### src/rtl/mul_arbiter.sv
// Two-requester arbiter that shares one iterative shift-add multiplier, with round-robin grant.
// Define MUL_ARBITER_SIGNED_EN to get two's complement operands and result; the default build is unsigned.
module mul_arbiter #(
  parameter int WIDTH = 16
) (
  input  logic               Clock,
  input  logic               Reset,
  input  logic               iReq0,
  input  logic               iReq1,
  input  logic [WIDTH-1:0]   iA0,
  input  logic [WIDTH-1:0]   iB0,
  input  logic [WIDTH-1:0]   iA1,
  input  logic [WIDTH-1:0]   iB1,
  output logic               oDone0,
  output logic               oDone1,
  output logic [2*WIDTH-1:0] oResult,
  output logic               oBusy,
  output logic               oOwner
);

  // state | meaning
  // IDLE  | waiting for a request; grant and latch operands on the next edge
  // RUN   | one multiplier bit per cycle, LSB first, WIDTH cycles
  // DONE  | publish product, pulse owner's done, record last-served
  typedef enum logic [1:0] {IDLE, RUN, DONE} state_t;

  localparam int CW = (WIDTH > 1) ? $clog2(WIDTH) : 1;

  state_t             state;
  logic [2*WIDTH-1:0] acc;
  logic [2*WIDTH-1:0] mcand;
  logic [WIDTH-1:0]   mplier;
  logic [CW-1:0]      cnt;
  logic               last_served;

  logic               req_any;
  logic               grant_idx;
  logic [WIDTH-1:0]   sel_a;
  logic [WIDTH-1:0]   sel_b;

  assign req_any   = iReq0 | iReq1;
  // On a tie, serve whoever was not served last.
  assign grant_idx = (iReq0 & iReq1) ? ~last_served : iReq1;
  assign sel_a     = grant_idx ? iA1 : iA0;
  assign sel_b     = grant_idx ? iB1 : iB0;

`ifdef MUL_ARBITER_SIGNED_EN
  logic             sign;
  logic [WIDTH-1:0] mag_a;
  logic [WIDTH-1:0] mag_b;
  logic             sign_n;

  // The most negative value negates to itself, which is its correct unsigned magnitude.
  assign mag_a  = sel_a[WIDTH-1] ? ({WIDTH{1'b0}} - sel_a) : sel_a;
  assign mag_b  = sel_b[WIDTH-1] ? ({WIDTH{1'b0}} - sel_b) : sel_b;
  assign sign_n = sel_a[WIDTH-1] ^ sel_b[WIDTH-1];
`endif

  always_ff @(posedge Clock) begin
    if (!Reset) begin
      state       <= IDLE;
      acc         <= '0;
      mcand       <= '0;
      mplier      <= '0;
      cnt         <= '0;
      last_served <= 1'b1;
      oDone0      <= 1'b0;
      oDone1      <= 1'b0;
      oResult     <= '0;
      oBusy       <= 1'b0;
      oOwner      <= 1'b0;
`ifdef MUL_ARBITER_SIGNED_EN
      sign        <= 1'b0;
`endif
    end else begin
      oDone0 <= 1'b0;
      oDone1 <= 1'b0;
      case (state)
        IDLE: begin
          if (req_any) begin
            oOwner <= grant_idx;
            acc    <= '0;
            cnt    <= '0;
            oBusy  <= 1'b1;
            state  <= RUN;
`ifdef MUL_ARBITER_SIGNED_EN
            mcand  <= {{WIDTH{1'b0}}, mag_a};
            mplier <= mag_b;
            sign   <= sign_n;
`else
            mcand  <= {{WIDTH{1'b0}}, sel_a};
            mplier <= sel_b;
`endif
          end
        end
        RUN: begin
          if (mplier[0]) acc <= acc + mcand;
          mcand  <= mcand << 1;
          mplier <= mplier >> 1;
          cnt    <= cnt + CW'(1);
          if (cnt == CW'(WIDTH - 1)) state <= DONE;
        end
        DONE: begin
`ifdef MUL_ARBITER_SIGNED_EN
          oResult <= sign ? ({2*WIDTH{1'b0}} - acc) : acc;
`else
          oResult <= acc;
`endif
          oDone0      <= ~oOwner;
          oDone1      <= oOwner;
          last_served <= oOwner;
          oBusy       <= 1'b0;
          state       <= IDLE;
        end
        default: begin
          oBusy <= 1'b0;
          state <= IDLE;
        end
      endcase
    end
  end

endmodule

### config.mk
export PLATFORM = ihp-sg13g2
export DESIGN_NAME = mul_arbiter
export DESIGN_NICKNAME = d
export VERILOG_FILES = /design/src/rtl/mul_arbiter.sv
export SDC_FILE = /design/constraint.sdc
export NUM_CORES = 1
export LEC_CHECK = 0
export ABC_AREA = 1
export BUFFER_PORTS_ARGS = -buffer_cell sg13g2_buf_1
export CORE_ASPECT_RATIO = 0.5
export CORE_MARGIN = 20
export CORE_UTILIZATION = 55
export CTS_CLUSTER_DIAMETER = 80
export DETAILED_ROUTE_END_ITERATION = 10
export MAX_ROUTING_LAYER = Metal4
export PLACE_DENSITY = 0.91
export SYNTH_ARGS = -nofsm -noshare
export SYNTH_HDL_FRONTEND = slang
export SYNTH_SLANG_ARGS = --single-unit
### constraint.sdc
create_clock -name Clock -period 4.45 [get_ports Clock]
set_input_delay 0.89 -clock Clock [delete_from_list [all_inputs] [get_ports Clock]]
set_output_delay 0.89 -clock Clock [all_outputs]
set_load 0.02 [all_outputs]
==> out/qor.csv <==
stage;metric;value;unit
route;first-pass iteration count of the detailed router;4;
die;die area;36900;sq um
cts;root buffer selected by CTS;sg13g2_buf_8;
sta;final worst-path setup slack;1.64;ns
finish;area of all placed cells without fillers;15600;sq um
cts;total clock buffers created by CTS;49;
worst_setup_path;data arrival time of the worst path;3.06;ns
sta;worst slew margin relative to its limit;0.879;
worst_setup_path;library cell appearing most often on the critical path;sg13g2_nand2_2;
route;number of remaining DRC errors;0;
pwr;leakage power of the design;494;nW
sta;aggregate negative setup slack;0;ns
global_routing;number of antenna violations at the first check in global routing;0;
sta;Slew @ Worst Pin;0.305;ns
finish;share of post-route cells with drive strength above 1;0.111;
sta;max-slew violation count;0;
sta;number of setup violations in the final report;0;
route;DR WL/cell;23.6;microns
hold_path;class of the tightest hold or removal check;reg -> reg;
hold_path;Hold Crit Depth;2;
worst_setup_path;CP max-delay cell;sg13g2_dfrbpq_1;
sta;final worst-path cycle share;0.632;
place;Area after DPL;14100;sq um
place;worst setup slack before clock tree synthesis;1.76;ns
worst_setup_path;reg2reg start;mcand[0];
global_routing;gr ovfl total;0;
die;number of I/O pins;104;
yosys;post-synthesis sequential element count;123;
die;placeable core area;21700;sq um
run;max-capacitance violation count;0;
place;last weighted congestion value of the routability-driven placer;0.619;
pwr;maximum ir drop on the vdd rail;3900;uV
yosys;top cells by area in the synthesized netlist;sg13g2_dfrbpq_1 (49%), sg13g2_nand2_1 (7.2%), sg13g2_nand2b_1 (5.3%);
cts;buffer levels on the longest clock path;3;
yosys;number of warning messages in the yosys log;1;
yosys;cell area after synthesis;12400;sq um
sta;RSZ-0062 raised after global routing;false;
global_routing;largest net degree at the start of global routing;17;
sta;endpoints failing hold;0;
worst_setup_path;CP startpoint kind;register;
route;routed wire length;27.2;mm
yosys;leading area contributor after synthesis;sg13g2_dfrbpq_1;
yosys;post-synthesis sequential area ratio;0.486;
worst_setup_path;RR Endpoint;acc[30];
route;via density per instance;5.79;
route;total Metal4 wirelength after detailed routing;1.84;mm
cts;post-CTS setup buffer count;0;
worst_setup_path;slowest cell delay on critical path;0.23;ns
global_routing;wire length of the first global-routing pass;43.4;mm
die;tapcells inserted;0;
cts;post-CTS resize count;0;
global_routing;Tot GR Track Use;0.136;
route;total routed wire length on the Metal2 layer;15.3;mm
finish;number of cells in the finished layout apart from fillers;1155;
yosys;Yosys cell types;26;
route;Metal3 Routed Length;10.1;mm
finish;number of antenna diodes;0;
place;instance count after placement with tap cells included;1101;
cts;CTS tree;built;
die;std cell rows;27;
route;total vias in the final route;6683;
die;die height;146;microns
cts;CTS sink count;123;
finish;net total in the final layout;1220;
die;starting density of the core;0.573;
yosys;top flip-flop cell by instance count after synthesis;sg13g2_dfrbpq_1;
outcome;outcome;finished, violations left;
die;die extent in x;252;microns
sta;number of max-fanout violations in the final report;1;
global_routing;vias in the first global route;6709;
outcome;failing checks;fanout limit;
finish;Area Overhead vs Synth;26.0;%
route;number of nets still failing antenna checks after routing;0;
yosys;syn avg cell area;14.4;sq um
sta;Max Clock Freq;0.355;GHz
cts;clock latency on the worst-skew pair;0.37;ns
worst_setup_path;Worst EP required;4.70;ns
yosys;number of cells produced by synthesis;862;
place;sum of net half-perimeters after detailed placement;19.8;mm
pwr;power per standard cell area;205;nW/um^2
hold_path;beginning of the worst hold path;oResult[23];
hold_path;capture endpoint of the worst hold path;oResult[23];
place;quantity of I/O buffers inserted on ports;103;
worst_setup_path;worst setup path class;reg -> reg;
cts;Max H-tree Level;5;
worst_setup_path;worst-case reg-to-reg path depth;33;
worst_setup_path;maximum fanout encountered on the critical timing path;4;
sta;final clock skew;0.00770;ns
cts;hold-fix buffer count after cts;0;
yosys;portion of synthesized cell area occupied by the leading cell type;0.486;
cts;Worst-path clk slew;0.02;ns
worst_setup_path;reg2reg setup slack;1.64;ns
sta;shortest period the worst path allows;2.81;ns
route;Iter 0 DRT Violations;555;
worst_setup_path;crit end category;register;
## worst max path at each step
stage	startpoint	slack, ns	endpoint
finish	mcand[0]	1.64	acc[30]
global route	mcand[0]	1.38	acc[30]
CTS	mcand[0]	1.71	acc[30]
detailed placement	mcand[0]	1.76	acc[31]
global placement	mcand[0]	1.94	acc[28]
floorplan	mcand[0]	2.24	acc[31]
## layout make-up
cell class	count	area, sq um
Clock buffer	49	1500
Clock inverter	5	27.2
Fill cell	931	6010
Inverter	97	619
Multi-Input combinational cell	603	5450
Sequential cell	123	6030
Tie cell	123	893
Timing Repair Buffer	155	1120
## cell usage after synthesis (all sizes together), types with 2 or more instances
cell and instances:
a21oi 66, and2 2, xnor2 11, nor4 2
nand3b 7, nand3 59, nor2 78, nand2 171
inv 97, dfrbpq 123, xor2 2, o21ai 69
buf 38, a22oi 50, nand2b 80, nor2b 4
## layer usage
| metal | GRT usage | share of wire | up-vias |
|---|---|---|---|
| Metal1 | - | - | 3373 |
| Metal2 | 0.272 | 0.56 | 2967 |
| Metal3 | 0.132 | 0.37 | 343 |
| Metal4 | 0.00479 | 0.068 | 0 |
| Metal5 | - | 0 | - |
## state kept, by name, summed over array words and instances (netlist names)
register / flops
cnt: 4
acc: 32
mplier: 16
oOwner: 1
state: 2
last_served: 1
oDone0: 1
mcand: 32
oResult: 32
oDone1: 1
oBusy: 1
## critical path: cells and delay by family (launching register included)
kind	cells	cell delay (ns)
compound gates	1	0.19
flops	1	0.23
simple gates	32	2.30
## power breakdown
part / switching, mW / internal, mW
clock network: 0.438 / 1.07
registers: 0.0160 / 1.53
logic: 0.0987 / 0.0561
## cell usage in the layout, fill, tap and decap left out, drive strengths merged
master and instances:
buf 204, nand2 171, dfrbpq 123, tiehi 123, inv 102, nand2b 80, nor2 78, o21ai 69
a21oi 66, nand3 59, a22oi 50, xnor2 11, nand3b 7, nor2b 4, xor2 2, nor4 2
and2 2, a21o 1, a221oi 1
## through the flow
stage,hold slack [ns],util,power [mW]
after CTS,0.288,0.723,3.21
after global routing,0.301,0.723,3.29
after global placement,0.278,0.652,1.70
final,0.282,0.723,3.21
after detailed placement,0.279,0.652,1.71
after floorplan,0.267,-,1.66
## kinds of logic after synthesis
family                    share of synthesized area
AOI/OAI and AO/OA                             0.145
xor gates and xnor gates                     0.0152
buffers and inverters                        0.0747
DFF                                           0.486
other                                      0.000585
and+or+nand+nor                               0.279
Power figures use the tool's default switching activity.
